File: src/rtl/vx_gbar_unit_pkg.sv
// vx_gbar_unit_pkg
//   Shared types and constants for the global barrier responder.
//   Holds the widths that size the gbar request/response buses, the request and
//   response records, the accept-outcome enum and a popcount helper.
//   This file has no ports; it is imported by vx_gbar_rr_arbiter and vx_gbar_unit.

package vx_gbar_unit_pkg;

  localparam int NUM_REQS     = 4;
  localparam int NUM_BARRIERS = 8;
  localparam int NB_WIDTH     = (NUM_BARRIERS > 1) ? $clog2(NUM_BARRIERS) : 1;
  localparam int NC_WIDTH     = (NUM_REQS > 1) ? $clog2(NUM_REQS) : 1;
  // One extra bit so that a full house of NUM_REQS arrivals does not wrap to 0.
  localparam int CNT_WIDTH    = NC_WIDTH + 1;

  typedef struct packed {
    logic [NB_WIDTH-1:0] id;
    logic [NC_WIDTH-1:0] size_m1;
    logic [NC_WIDTH-1:0] core_id;
  } gbar_req_t;

  typedef struct packed {
    logic [NB_WIDTH-1:0] id;
  } gbar_rsp_t;

  // What the accepted request does to its barrier this cycle.
  typedef enum logic [1:0] {
    ACC_NONE,
    ACC_HOLD,
    ACC_DUP,
    ACC_RELEASE
  } acc_kind_e;

  function automatic logic [CNT_WIDTH-1:0] popcount(input logic [NUM_REQS-1:0] bits);
    logic [CNT_WIDTH-1:0] n;
    n = '0;
    for (int i = 0; i < NUM_REQS; i++) begin
      n = n + CNT_WIDTH'(bits[i]);
    end
    return n;
  endfunction

endpackage

File: src/rtl/vx_gbar_rr_arbiter.sv
// vx_gbar_rr_arbiter
//   N-way round-robin arbiter. The search for a requester starts at the
//   internal pointer; after a grant to index i the pointer moves to i+1
//   (mod N), and it holds when nothing is granted.
// Ports
//   clk, reset    clock and synchronous active-high reset (pointer -> 0)
//   requests      N request lines
//   grant_onehot  one-hot grant (or zero), combinational from requests
//   grant_index   index of the granted requester
//   grant_valid   a grant was made this cycle

module vx_gbar_rr_arbiter #(
  parameter int N  = 4,
  parameter int IW = (N > 1) ? $clog2(N) : 1
) (
  input  logic          clk,
  input  logic          reset,
  input  logic [N-1:0]  requests,
  output logic [N-1:0]  grant_onehot,
  output logic [IW-1:0] grant_index,
  output logic          grant_valid
);

  logic [IW-1:0] ptr;

  // Scan the requesters starting at ptr and take the first one found.
  always_comb begin
    logic [IW-1:0] idx;
    grant_onehot = '0;
    grant_index  = '0;
    grant_valid  = 1'b0;
    idx          = '0;
    for (int k = 0; k < N; k++) begin
      idx = IW'((int'(ptr) + k) % N);
      if (!grant_valid && requests[idx]) begin
        grant_valid       = 1'b1;
        grant_index       = idx;
        grant_onehot[idx] = 1'b1;
      end
    end
  end

  // Every grant is consumed by the requester, so the pointer advances on any grant.
  always_ff @(posedge clk) begin
    if (reset) begin
      ptr <= '0;
    end else if (grant_valid) begin
      if (grant_index == IW'(N - 1)) begin
        ptr <= '0;
      end else begin
        ptr <= grant_index + 1'b1;
      end
    end
  end

endmodule

File: src/rtl/vx_gbar_unit.sv
// vx_gbar_unit
//   Global barrier responder shared by all cores of a cluster. Accepts at most
//   one arrival per cycle (round-robin across cores), tracks an arrival mask and
//   a latched participant count per barrier id, and broadcasts a one-cycle
//   release pulse once size_m1+1 distinct cores have arrived.
// Ports
//   clk, reset    clock and synchronous active-high reset
//   req_valid     per-core arrival request
//   req_id        per-core barrier id (packed, core i at [i*NB_WIDTH +: NB_WIDTH])
//   req_size_m1   per-core participant count minus one (packed likewise)
//   req_ready     per-core accept, one-hot or zero, 0 during reset
//   rsp_valid     release pulse, broadcast to all cores
//   rsp_id        id of the released barrier
//   err_dup       pulse: a core arrived again at a barrier it already holds
//   err_size      pulse: size_m1 differed from the barrier's latched size
//   busy          some barrier has arrivals or a release is being presented

module vx_gbar_unit
  import vx_gbar_unit_pkg::*;
(
  input  logic                         clk,
  input  logic                         reset,
  input  logic [NUM_REQS-1:0]          req_valid,
  input  logic [NUM_REQS*NB_WIDTH-1:0] req_id,
  input  logic [NUM_REQS*NC_WIDTH-1:0] req_size_m1,
  output logic [NUM_REQS-1:0]          req_ready,
  output logic                         rsp_valid,
  output logic [NB_WIDTH-1:0]          rsp_id,
  output logic                         err_dup,
  output logic                         err_size,
  output logic                         busy
);

  logic [NB_WIDTH-1:0]  id_arr   [NUM_REQS];
  logic [NC_WIDTH-1:0]  size_arr [NUM_REQS];
  logic [NUM_REQS-1:0]  arb_req;
  logic [NUM_REQS-1:0]  grant;
  logic [NC_WIDTH-1:0]  grant_idx;
  logic                 grant_valid;

  logic [NUM_REQS-1:0]  mask_q [NUM_BARRIERS];
  logic [NC_WIDTH-1:0]  size_q [NUM_BARRIERS];
  gbar_rsp_t            rsp_q;

  gbar_req_t            acc_req;
  logic [NUM_REQS-1:0]  mask_cur;
  logic [NUM_REQS-1:0]  mask_nxt;
  logic [NC_WIDTH-1:0]  size_eff;
  logic [CNT_WIDTH-1:0] arrive_cnt;
  logic                 first_arrival;
  logic                 size_mismatch;
  acc_kind_e            acc_kind;

  // Split the packed per-core buses, and check that a waiting requester
  // keeps its request stable until it is accepted.
  for (genvar i = 0; i < NUM_REQS; i++) begin : g_core
    assign id_arr[i]   = req_id[i*NB_WIDTH +: NB_WIDTH];
    assign size_arr[i] = req_size_m1[i*NC_WIDTH +: NC_WIDTH];

    a_hold_until_ready : assert property (
      @(posedge clk) disable iff (reset)
      (req_valid[i] && !req_ready[i]) |=>
        (req_valid[i] && $stable(id_arr[i]) && $stable(size_arr[i])));
  end

  // Nothing is granted while reset is held.
  assign arb_req   = reset ? '0 : req_valid;
  assign req_ready = grant;

  vx_gbar_rr_arbiter #(
    .N  (NUM_REQS),
    .IW (NC_WIDTH)
  ) u_arb (
    .clk          (clk),
    .reset        (reset),
    .requests     (arb_req),
    .grant_onehot (grant),
    .grant_index  (grant_idx),
    .grant_valid  (grant_valid)
  );

  // Classify the accepted request against the current state of its barrier.
  // The first arrival supplies the size; later arrivals are counted against
  // the latched size even if they disagree with it.
  always_comb begin
    acc_req.id      = id_arr[grant_idx];
    acc_req.size_m1 = size_arr[grant_idx];
    acc_req.core_id = grant_idx;
    mask_cur        = mask_q[acc_req.id];
    first_arrival   = (mask_cur == '0);
    size_eff        = first_arrival ? acc_req.size_m1 : size_q[acc_req.id];
    size_mismatch   = !first_arrival && (acc_req.size_m1 != size_q[acc_req.id]);
    mask_nxt        = mask_cur | (NUM_REQS'(1) << acc_req.core_id);
    arrive_cnt      = popcount(mask_nxt);
    acc_kind        = ACC_NONE;
    if (grant_valid) begin
      if (mask_cur[acc_req.core_id]) begin
        acc_kind = ACC_DUP;
      end else if (arrive_cnt == ({1'b0, size_eff} + CNT_WIDTH'(1))) begin
        acc_kind = ACC_RELEASE;
      end else begin
        acc_kind = ACC_HOLD;
      end
    end
  end

  // Barrier state, release pulse and error pulses. A release clears the mask
  // immediately, so the same id can start a new episode the very next cycle.
  always_ff @(posedge clk) begin
    if (reset) begin
      for (int b = 0; b < NUM_BARRIERS; b++) begin
        mask_q[b] <= '0;
        size_q[b] <= '0;
      end
      rsp_valid <= 1'b0;
      rsp_q     <= '0;
      err_dup   <= 1'b0;
      err_size  <= 1'b0;
    end else begin
      rsp_valid <= 1'b0;
      err_dup   <= (acc_kind == ACC_DUP);
      err_size  <= grant_valid && size_mismatch;
      if (grant_valid && first_arrival) begin
        size_q[acc_req.id] <= acc_req.size_m1;
      end
      case (acc_kind)
        ACC_HOLD: begin
          mask_q[acc_req.id] <= mask_nxt;
        end
        ACC_RELEASE: begin
          mask_q[acc_req.id] <= '0;
          rsp_valid          <= 1'b1;
          rsp_q.id           <= acc_req.id;
        end
        default: begin
        end
      endcase
    end
  end

  assign rsp_id = rsp_q.id;

  // Busy looks only at registered state, never at the request inputs.
  always_comb begin
    busy = rsp_valid;
    for (int b = 0; b < NUM_BARRIERS; b++) begin
      busy = busy | (|mask_q[b]);
    end
  end

endmodule

File: config.mk
export PLATFORM = ihp-sg13g2
export DESIGN_NAME = vx_gbar_unit
export DESIGN_NICKNAME = d
export VERILOG_FILES = /design/src/rtl/vx_gbar_unit_pkg.sv /design/src/rtl/vx_gbar_rr_arbiter.sv /design/src/rtl/vx_gbar_unit.sv
export SDC_FILE = /design/constraint.sdc
export NUM_CORES = 1
export LEC_CHECK = 0
export ABC_AREA = 1
export BUFFER_PORTS_ARGS = -buffer_cell sg13g2_buf_2
export CAP_MARGIN = 20
export CORE_MARGIN = 20
export CORE_UTILIZATION = 50
export DETAILED_ROUTE_END_ITERATION = 8
export PLACE_DENSITY = 0.7
export SLEW_MARGIN = 20
export SYNTH_ARGS = -nofsm -noshare
export SYNTH_HDL_FRONTEND = slang
export SYNTH_SLANG_ARGS = --single-unit
File: constraint.sdc
create_clock -name clk -period 3.7 [get_ports clk]
set_clock_uncertainty 0.05 [all_clocks]
set_input_delay 0.37 -clock clk [delete_from_list [all_inputs] [get_ports clk]]
set_output_delay 0.37 -clock clk [all_outputs]
set_load 0.005 [all_outputs]
---- Yosys cells after proc, flatten, opt, wreduce, memory -nomap -nowiden ----
Memories as Yosys holds them, arrays and structs flattened.
Index checks and enable logic that the tools add are counted.
word-level totals
  register bits after elaboration ......... 8
  RAM bits ................................ 48
  bits of input ports ..................... 26
  logic and storage cells ................. 131
  memories ................................ 2
operators by class
  $add $sub $neg .......................... 8
  $lt $le $gt $ge ......................... 10
  equal/unequal tests ..................... 6
  shift operators ......................... 1
  multiplexer cells ....................... 60
  bitwise logic cells ..................... 14
  reductions and logical operators ........ 25
memories
  name    words  width  read ports  clocked after memory_dff  write ports  RTL line            source
  mask_q  8      4      9           0                         8            vx_gbar_unit.sv:41  logic [NUM_REQS-1:0] mask_q [NUM_BARRIERS];
  size_q  8      2      1           0                         8            vx_gbar_unit.sv:42  logic [NC_WIDTH-1:0] size_q [NUM_BARRIERS];
operator list
  cell                                                               number
  OR reduction 4 bit                                                 9
  two-way mux 4 bit                                                  7
  two-way mux 1 bit                                                  26
  two-way mux 2 bit                                                  12
  bitwise OR 4 bit                                                   4
  less-than comparator 2 x 3 -> 1 bit, second input constant         5
  two-way mux 3 bit                                                  4
  binary-select mux 1 bit (select 2 bit)                             5
  logical AND 1 bit                                                  10
  bitwise OR 1 bit                                                   9
  demux 1 bit (select 2 bit)                                         4
  greater-or-equal comparator 2 x 1 -> 1 bit, second input constant  4
  binary-select mux 3 bit (select 2 bit)                             1
  equality test 2 bit, second input constant                         3
  adder 2 x 1 -> 2 bit, second input constant                        2
  adder 2 bit, second input constant                                 2
  binary-select mux 2 bit (select 2 bit)                             1
  zero test 1 bit                                                    4
  zero test 4 bit                                                    1
  << shifter 1 x 2 -> 4 bit, first input constant                    1
  adder 2 x 1 -> 3 bit                                               1
  adder 2 x 1 -> 3 bit, second input constant                        1
  adder 3 x 1 -> 3 bit                                               1
  equality test 3 bit                                                1
  6 further kinds                                                    6

---- Logic depth before layout (Yosys ltp) ----
Gate-level depths: netlist of run 1.
An unclocked memory read counts as a cell.
  depth after elaboration ................. 33
  depth in mapped cells ................... 36
  mapped depth without buffers ............ 32

---- Modules after synthesis ----
From an unflattened synthesis of run 1, not the netlist that was laid out.
unflattened totals
  cells, all modules ...................... 540
  area total of the unflattened synthesis .. 7037.8 um^2
by module, submodules not included
  module              instances  cells each  area an instance (um^2)  sequential area each (um^2)
  vx_gbar_unit        1          458         6261.2                   2645.4
  vx_gbar_rr_arbiter  1          82          776.5                    98.0

---- Worst setup path after synthesis of run 1 ----
No wires, ideal clock.
  path kind ............................... input port to flip-flop
  start point ............................. input port reset
  end point ............................... memory mask_q[0][2]
  arrival ................................. 2637 ps
  required time ........................... 3530 ps
  slack ................................... 893 ps
  stages .................................. 33
  cells stage by stage .................... inv_2 -> buf_8 -> nand2_1 -> nand2_1 -> nand2_1 -> nand2_1 -> nand2_2 -> nand2_1 -> nand3_1 -> nand2_2 -> inv_4 -> nor2_2 -> nand2_1 -> o21ai_1 -> nor2_2 -> buf_8 -> nand3_1 -> nand2_1 -> nor2_2 -> nand3_1 -> buf_8 -> nand2_2 -> nand2_1 -> xnor2_1 -> or2_1 -> nand2_2 -> nor2b_2 -> nor2b_2 -> nand2_2 -> buf_8 -> buf_16 -> nand3_1 -> nand2_1
RTL lines
  item                RTL line            source
  start: declaration  vx_gbar_unit.sv:22  input logic reset,
  end: declaration    vx_gbar_unit.sv:41

==> results of run 1 <==
-- registers in the layout, indices dropped and copies added, names as in the netlist --
name and count:
err_dup 1, err_size 1, rsp_id 3, mask_q 32
u_arb.ptr 2, rsp_valid 1, size_q 16
-- layout by cell type, fill, tap and decap left out --
master / synthesis / routed
nand2_1: 167 / 167
nand3_1: 92 / 92
dfrbpq_1: 56 / 56
tiehi: 1 / 56
buf_2: 0 / 36
nor2_1: 33 / 33
inv_1: 22 / 22
o21ai_1: 22 / 22
buf_1: 5 / 22
nand2_2: 21 / 21
nor2_2: 18 / 18
nor2b_1: 13 / 13
buf_4: 0 / 9
a22oi_1: 7 / 7
nor4_1: 7 / 7
a21oi_1: 6 / 6
xnor2_1: 5 / 5
nand2b_1: 4 / 4
inv_2: 3 / 3
nand4_1: 3 / 3
inv_4: 2 / 2
nor3_1: 2 / 2
nand3b_1: 2 / 2
and2_1: 2 / 2
nor2b_2: 2 / 2
a221oi_1: 2 / 2
a21oi_2: 1 / 1
or2_1: 1 / 1
or4_1: 1 / 1
-- layer usage --
layer / track usage / vias to the layer above / routed length (um)
Metal4: 0.00151 / 2 / 594
Metal3: 0.114 / 103 / 5670
Metal5: 0 / - / 23
Metal1: - / 1880 / -
Metal2: 0.196 / 1581 / 7180
-- worst paths after layout --
kind	slack, ns	start	cells after the start	end
worst max register to register	0.30	u_arb.ptr[0]$_SDFFE_PP0P_	29	mask_q[5][1]$_SDFFCE_PN0P_
worst min-delay path	0.22	reset	2	u_arb.ptr[1]$_SDFFE_PP0P_
worst min register to register	0.25	size_q[1][0]$_SDFFCE_PN0P_	2	size_q[1][0]$_SDFFCE_PN0P_
worst max-delay path	0.30	u_arb.ptr[0]$_SDFFE_PP0P_	29	mask_q[5][1]$_SDFFCE_PN0P_
-- kinds of logic (layout without fill, tap and decap cells) --
kind of cell	count (synthesis)	in the layout	share of synthesized area
other	1	56	0.00106
xor gates and xnor gates	5	5	0.0106
buffers and inverters	44	94	0.0802
and+or+nand+nor	368	368	0.452
AOI/OAI and AO/OA	38	38	0.0547
DFF	56	56	0.402
-- cell type report --
class                      count  area [sq um]
timing repair buffer          58           486
multi-input combinational    411          3530
fill                         808          5770
sequential                    56          2740
tie                           56           406
inverter                      27           163
clock buffer                   9           131
-- metrics by stage --
step | utilization | hold WS, ns | worst slack (ns)
final | 0.564 | 0.223 | 0.298
after global routing | 0.564 | 0.212 | -0.0156
after CTS | 0.564 | 0.208 | 0.331
after detailed placement | 0.554 | 0.238 | 0.184
after global placement | 0.554 | 0.236 | 0.276
after floorplan | - | 0.223 | 0.893
-- cells in the mapped netlist (all sizes together), types with 4 or more instances --
cell type | n | area share
nor2b | 15 | 0.021
nor2 | 51 | 0.064
buf | 17 | 0.056
xnor2 | 5 | 0.011
o21ai | 22 | 0.029
nand2b | 4 | 0.0053
nor4 | 7 | 0.011
a22oi | 7 | 0.011
nand3 | 92 | 0.12
inv | 27 | 0.024
nand2 | 188 | 0.21
a21oi | 7 | 0.010
dfrbpq | 56 | 0.40
-- worst register-to-register path: cells and delay by family, from the launching register on --
kind,cells,stage delay [ns]
AOI/OAI and AO/OA,1,0.13
xor gates and xnor gates,2,0.30
buffers and inverters,4,0.63
DFF,1,0.25
and+or+nand+nor,22,1.95
==> metrics, run 1 <==
run status=complete, no violations; FMAX=approximately 290 MHz; total gr overflow=0; ANT nets after route=0; initial antenna violation count=0; startpoint types=flop; cell family with most CP delay=simple AND/OR/NAND/NOR gates; vias in the first global route=3411; drt first pass iters=4; crit-path max FO=8; # rows=30; CTS tree=done; Post-synth top flop=dfrbpq_1; nets=between 600 and 700; Ant. Diodes=0; Non-Filler Instances=a little over 600; area delta synth->final=9.25%; CP max-delay cell=dfrbpq_1; HP Class=in2reg; Data required, critical path=roughly 3.8 ns; Post-Route WL=around 13000 um; All-Layer GR Usage=0.0753; core area=roughly 13000 sq um; Syn Inst Count=around 500; cell area after layout=between 7000 and 8000 sq um; period utilisation layout=0.920; clk sink count=56; WL/cell=about 22 um; FF+latch count, synth=56; DIE WIDTH=between 150 and 200 um; Starting Density=0.516; post-synthesis sequential area ratio=0.402; sum of negative setup slack=0 ns; largest net degree at the start of global routing=9; Die Y=between 150 and 200 um; CTS Buf Count=9; Hold Vio Cnt, Final=0; CTS clk-pin slew, worst paths=0.05 ns; synth unique cells=29; Max Cap Viol=0; Max-slew headroom=0.866; I/O pin cnt=37; yosys warns=1; Crit Path Category=reg2reg; share of cells above drive strength 1=0.149; DIE AREA=24600 sq um; Worst-Skew Late Latency=approximately 0.24 ns; Hold-fix buffers, CTS=0; CTS Buffer Depth=2; DRC Markers=0; pins over their fanout limit=0; dpl hpwl=11000 um; CP Capture Type=flop; Setup Fix Bufs, Post-CTS=0; Cells after DPL=roughly 600; WP buf/inv=4; vias per cell=roughly 5.8; Post-CTS Resized=0; DR iter-0 viols=194; Mapped Area=slightly below 7000 sq um; CP Data Arrival Time=roughly 3.5 ns; Most common cell on crit path=nand2_1; Final Wtd Congestion=roughly 0.46; crit-path max cell delay=between 0.2 and 0.3 ns; Least-Margin Pin Slew=0.337 ns; Final Max Tran Viols=0; Finish-stage setup viols=0; placed cell areas=between 7000 and 8000 sq um; CTS root buffer=buf_4; first-pass GRT wire length=21100 um; I/O Buffers=36; H-tree levels=3; post-layout minimum cycle time=3.40 ns; Via Count=3566; tap cells=0; syn_area_per_cell=around 13 sq um
Power of run 1 is left out: the tool's default activity adds up to more than one toggle a clock period on the data nets, which glitch-free logic cannot reach.
==> run 2, diff against run 1 <==
Clock period 3.7 ns to 4 ns, I/O delays scaled along.
==> run 2 against run 1 <==
  * Non-clock buffer count grew 6
  * Maximum frequency shrank 6.8%
  * Final cell count grew 0.97%
  * Clock-buffer cell count is the same
  * Critical path depth grew 2
  * Critical path type unchanged
  * Register-to-register slack gained 0.05 ns
  * Via count grew 1.9%
  * Worst hold slack gained 0.028 ns
  * Critical endpoint unchanged
  * First-iteration DRC count shrank 2.6%
  * Global-route usage grew 0.14 points
==> metrics, run 2 (synthesis gave the netlist of run 1 again) <==
run status=complete, no violations (unchanged); Setup Fix Bufs, Post-CTS=0 (unchanged); Hold-fix buffers, CTS=0 (unchanged); Data required, critical path=4.07 ns (was 3.77 ns); core area=13200 sq um (unchanged); Finish-stage setup viols=0 (unchanged); I/O Buffers=36 (unchanged); HP Class=reg2reg (was in2reg); CP Capture Type=flop (unchanged); # rows=30 (unchanged); Max-slew headroom=0.854 (was 0.866); CTS Buf Count=9 (unchanged); Least-Margin Pin Slew=0.367 ns (was 0.337 ns); Worst Setup EP=mask_q[5][1]$_SDFFCE_PN0P_ (unchanged); first-pass GRT wire length=21500 um (was 21100 um); tap cells=0 (unchanged); startpoint types=flop (unchanged); DR iter-0 viols=189 (was 194); RSZ-0062 raised after global routing=no; largest net degree at the start of global routing=9 (unchanged); r2r setup slk=0.35 ns (was 0.30 ns); commonest non-fill, non-tap cell in the layout=nand2_1 (unchanged); CP Data Arrival Time=3.72 ns (was 3.48 ns); WHS=0.251 ns (was 0.223 ns); Via Count=3633 (was 3566); Worst Setup SP=u_arb.ptr[0]$_SDFFE_PP0P_ (unchanged); Max Cap Viol=0 (unchanged); Worst-Skew Late Latency=0.24 ns (about the same); H-tree levels=3 (unchanged); ANT nets after route=0 (unchanged); crit-path max cell delay=0.25 ns (about the same); WL/cell=21.7 um (was 21.8 um); Post-Route WL=13500 um (about the same); clk sink count=56 (unchanged); total gr overflow=0 (unchanged); vias in the first global route=3570 (was 3411); most frequent cells in the layout=nand2_1, nand3_1, dfrbpq_1, tiehi, buf_2 (unchanged); share of cells above drive strength 1=0.149 (about the same); worst flop-to-flop path startpoint=u_arb.ptr[0]$_SDFFE_PP0P_ (unchanged); fin util=0.567 (was 0.564); CTS clk-pin slew, worst paths=0.05 ns (about the same); dpl hpwl=11000 um (about the same); cell family with most CP delay=simple AND/OR/NAND/NOR gates (unchanged); CTS root buffer=buf_4 (unchanged); CTS Buffer Depth=2 (unchanged); area delta synth->final=9.91% (was 9.25%); Ant. Diodes=0 (unchanged); Starting Density=0.516 (unchanged); sum of negative setup slack=0 ns (unchanged); Post-CTS Resized=0 (unchanged); DRC Markers=0 (unchanged); most flop-heavy register=mask_q (unchanged); All-Layer GR Usage=0.0767 (was 0.0753); drt first pass iters=4 (unchanged); CP max-delay cell=dfrbpq_1 (unchanged); crit-path max FO=8 (unchanged); Final Max Tran Viols=0 (unchanged); CTS tree=done (unchanged); Crit Path Category=reg2reg (unchanged); Final Wtd Congestion=0.475 (was 0.457); FMAX=274 MHz (was 294 MHz); Hold Vio Cnt, Final=0 (unchanged); nets=651 (was 645); vias per cell=5.83 (was 5.78); post-layout minimum cycle time=3.65 ns (was 3.40 ns); DIE AREA=24600 sq um (unchanged); DIE WIDTH=157 um (unchanged); Most common cell on crit path=nand2_1 (unchanged); critical path depth in cells=31 (was 29); r2r endpoint=mask_q[5][1]$_SDFFCE_PN0P_ (unchanged); pins over their fanout limit=0 (unchanged); max FFs per register=32 (unchanged); initial antenna violation count=0 (unchanged); period utilisation layout=0.913 (was 0.920); I/O pin cnt=37 (unchanged); worst r2r path cells=31 (was 29); Die Y=157 um (unchanged); WP buf/inv=5 (was 4)
==> run 2: cell count changes in the layout (fill, tap and decap cells not counted) <==
| cell | before | now |
|---|---|---|
| buf_1 | 22 | 27 |
| buf_2 | 36 | 37 |
==> run 2: per-stage QoR <==
step	cell area [sq um]	instances	setup WS [ns]
floorplan	7230	567	1.16
global placement	7350	610	0.327
detailed placement	7350	610	0.217
CTS	7480	619	0.342
global route	7510	623	0.0184
finish	7510	623	0.349
==> run 2: worst register-to-register path, delay by kind of cell (launching register included) <==
kind	cells	stage delay, ns
AOI/OAI and AO/OA	2	0.21
xor gates and xnor gates	1	0.23
buffers and inverters	5	0.77
and+or+nand+nor	23	2.03
DFF	1	0.25
==> run 2: layer usage <==
metal / global-route usage / routed length, um / vias to the layer above
Metal3: 0.116 / 5780 / 112
Metal4: 0.00245 / 585 / 2
Metal1: - / - / 1895
Metal2: 0.199 / 7120 / 1624
Metal5: 0 / 25 / -
==> run 2: area by class of cell <==
cell class	instances	area [sq um]
fill	791	5720
multi-input combinational	411	3530
sequential	56	2740
timing repair buffer	64	532
tie	56	406
inverter	27	163
clock buffer	9	131
==> run 2: worst min-delay path by stage <==
stage | endpoint | slack, ns | cells past startpoint | start
finish | size_q[4][1]$_SDFFCE_PN0P_ | 0.25 | 2 | size_q[4][1]$_SDFFCE_PN0P_
global placement | size_q[4][1]$_SDFFCE_PN0P_ | 0.24 | 2 | size_q[4][1]$_SDFFCE_PN0P_
floorplan | size_q[0][0]$_SDFFCE_PN0P_ | 0.22 | 2 | size_q[0][0]$_SDFFCE_PN0P_
CTS | u_arb.ptr[0]$_SDFFE_PP0P_ | 0.24 | 2 | reset
global route | u_arb.ptr[1]$_SDFFE_PP0P_ | 0.24 | 2 | reset
detailed placement | size_q[4][1]$_SDFFCE_PN0P_ | 0.24 | 2 | size_q[4][1]$_SDFFCE_PN0P_
Power of run 2 is left out for the same reason.
==> run 3, diff against run 2 <==
Settings changed: ABC_AREA 1 to not set, PLACE_DENSITY 0.7 to 0.71.
Clock period 4 ns to 3.1 ns, I/O delays scaled along.
==> run 3 against run 2 <==
  * The flow now finishes with violations (negative setup slack)
  * Critical path depth decreased by 9
  * Utilization rose by 7.6 points
  * Wire length grew 47%
  * Final cell count up 33%
==> metrics, run 3 <==
run status=complete, but fails checks (was complete, no violations); failing checks=negative setup slack; WL Metal4=1200 um (was 585 um); Syn Inst Count=590 (was 512); Yosys top cell by area=dfrbpq_1 (unchanged); Data required, critical path=3.18 ns (was 4.07 ns); FF+latch count, synth=56 (unchanged); core area=16300 sq um (was 13200 sq um); CTS Buffer Depth=2 (unchanged); I/O pin cnt=37 (unchanged); Final Max Tran Viols=0 (unchanged); Post-Route WL=19800 um (was 13500 um); syn_area_per_cell=14.5 sq um (was 13.3 sq um); DIE WIDTH=171 um (was 157 um); Pleak=around 410 nW; first-pass GRT wire length=31400 um (was 21500 um); H-tree levels=3 (unchanged); fin util=0.643 (was 0.567); crit-path max FO=7 (was 8); Metal3 Routed Length=8420 um (was 5780 um); Mapped Area=8560 sq um (was 6830 sq um); Metal2 wire length=10200 um (was 7120 um); Crit Path Category=reg2reg (unchanged); Starting Density=0.525 (was 0.516); FILL cells=891 (was 791); Least-Margin Pin Slew=0.255 ns (was 0.367 ns); CP Data Arrival Time=3.37 ns (was 3.72 ns); tap cells=0 (unchanged); I/O Buffers=36 (unchanged); DIE AREA=29200 sq um (was 24600 sq um); DR iter-0 viols=331 (was 189); crit-path max cell delay=0.22 ns (was 0.25 ns); worst r2r path cells=22 (was 31); total gr overflow=0 (unchanged); max FFs per register=32 (unchanged); Non-Filler Instances=831 (was 623); ANT nets after route=0 (unchanged); top-count cell post-synth=nand3_1 (was nand2_1); DRC Markers=0 (unchanged); Die Y=171 um (was 157 um); WP buf/inv=7 (was 5); commonest non-fill, non-tap cell in the layout=buf_1 (was nand2_1); FMAX=304 MHz (was 274 MHz); WHS Path Cells=2 (unchanged); Hold-fix buffers, CTS=0 (unchanged); Max Cap Viol=0 (unchanged); startpoint types=flop (unchanged); vias per cell=6.10 (was 5.83); pwr/cell area=274 nW/um^2; Final Wtd Congestion=0.477 (was 0.475); peak supply drop=~6.3 mV; HP Class=reg2reg (unchanged); Cells after DPL=791 (was 610); CTS Buf Count=9 (unchanged); RSZ-0062 raised after global routing=yes (was no); vias in the first global route=5000 (was 3570); yosys warns=1 (unchanged); Most common cell on crit path=mux2_1 (was nand2_1); post-synthesis sequential area ratio=0.321 (was 0.402); cell family with most CP delay=compound AO/OA/AOI/OAI gates (was simple AND/OR/NAND/NOR gates); CP Capture Type=flop (unchanged); CTS tree=done (unchanged); Synth area leaders=dfrbpq_1, mux2_1, nand3_1 (was dfrbpq_1, nand2_1, nand3_1); dpl hpwl=15800 um (was 11000 um); CTS root buffer=buf_4 (unchanged); synth unique cells=40 (was 29); most frequent cells after synthesis=nand3_1, o21ai_1, dfrbpq_1, mux2_1 (was nand2_1, nand3_1, dfrbpq_1, nor2_1); Via Count=5067 (was 3633); period utilisation layout=1.06 (was 0.913); setup ws final=-0.189 ns (was 0.349 ns); area fraction of the dominant cell type after synthesis=0.321 (was 0.402); share of cells above drive strength 1=0.140 (was 0.149); largest net degree at the start of global routing=9 (unchanged); area delta synth->final=22.5% (was 9.91%); Worst-Skew Late Latency=0.25 ns (was 0.24 ns); # rows=33 (was 30); Max-slew headroom=0.898 (was 0.854); most flop-heavy register=mask_q (unchanged); clk sink count=56 (unchanged); Hold Vio Cnt, Final=0 (unchanged); register area=2750 sq um (was 2740 sq um); post-layout minimum cycle time=3.29 ns (was 3.65 ns); multi-input logic area=4900 sq um (was 3530 sq um); pins over their fanout limit=0 (unchanged); All-Layer GR Usage=0.0927 (was 0.0767); Post-synth top flop=dfrbpq_1 (unchanged); Ant. Diodes=0 (unchanged); nets=859 (was 651); drt first pass iters=5 (was 4); most frequent cells in the layout=buf_1, nand3_1, o21ai_1 (was nand2_1, nand3_1, dfrbpq_1, tiehi, buf_2); initial antenna violation count=0 (unchanged); Finish-stage setup viols=36 (was 0); CP max-delay cell=dfrbpq_2 (was dfrbpq_1); WL/cell=23.9 um (was 21.7 um); critical path depth in cells=22 (was 31); CTS clk-pin slew, worst paths=0.06 ns (was 0.05 ns); cells along the critical path=buf_8, and2_1, mux2_1, a221oi_1, buf_4, mux2_1, a221oi_1, buf_2, buf_1, buf_1, nand3_1, a21oi_1, a22oi_1, nand4_1, buf_8, xor2_1, nand2_1, mux2_1, a221oi_1, a21oi_2, buf_2, mux2_1
==> run 3: worst paths after layout <==
kind                                            startpoint                         end  slack, ns
worst min-delay path            size_q[6][0]$_SDFFCE_PN0P_  size_q[6][0]$_SDFFCE_PN0P_       0.26
worst max register to register   u_arb.ptr[0]$_SDFFE_PP0P_      rsp_id[0]$_SDFFE_PP0P_      -0.19
worst max-delay path             u_arb.ptr[0]$_SDFFE_PP0P_      rsp_id[0]$_SDFFE_PP0P_      -0.19
worst min register to register  size_q[6][0]$_SDFFCE_PN0P_  size_q[6][0]$_SDFFCE_PN0P_       0.26
==> run 3: final cells by class <==
class / count / share of cell area
multi-input cells: 443 / 0.468
flip-flops and latches: 56 / 0.262
repair buffers: 238 / 0.203
tie cells: 56 / 0.0388
inverters: 29 / 0.0164
clock buffers: 9 / 0.0125
==> run 3: logic make-up (layout without fill, tap and decap cells) <==
group | Yosys count | count (layout) | synth area share
AND/OR/NAND/NOR | 279 | 279 | 0.308
AO/OA/AOI/OAI | 115 | 115 | 0.139
buffers and inverters | 90 | 276 | 0.112
flip-flops | 56 | 56 | 0.321
multiplexers | 45 | 45 | 0.112
XOR/XNOR | 4 | 4 | 0.00679
other | 1 | 56 | 0.000848
==> run 3: stage by stage <==
step / setup WS, ns / hold slack (ns) / TNS, ns / power [mW] / instance area [sq um]
4_1_cts: -0.0421 / 0.254 / -0.463 / 2.80 / 10300
3_3_place_gp: -0.107 / 0.235 / -1.62 / 2.43 / 9960
2_1_floorplan: -0.0899 / 0.220 / -2.01 / 2.09 / 9030
5_1_grt: -0.365 / 0.269 / -12.15 / 3.01 / 10500
3_5_place_dp: -0.196 / 0.236 / -4.91 / 2.46 / 9960
6_report: -0.189 / 0.255 / -4.69 / 2.87 / 10500
==> run 3: timing repair <==
action	CTS	global route
endpoints found under the setup margin	41	50
pin swaps	28	13
setup buffers	14	18
resized for setup	14	19
==> run 3: worst min-delay path, cell delays in order, from the launching register on <==
cell      delay [ns]
dfrbpq_1        0.19
nand3_1         0.05
o21ai_1         0.04
==> run 3: routing by layer <==
layer,global-route usage,vias up,part of all wire
Metal1,-,2561,-
Metal2,0.236,2280,0.52
Metal3,0.142,224,0.42
Metal4,0.00425,2,0.060
Metal5,0,-,0
==> run 3: report_power, final <==
| part | total, mW | switching, mW | internal (mW) |
|---|---|---|---|
| Clock | 0.269 | 0.162 | 0.107 |
| Sequential | 1.17 | 0.0523 | 1.12 |
| Combinational | 1.43 | 0.708 | 0.717 |
| Total | 2.87 | 0.922 | 1.95 |
Power figures use the tool's default switching activity.
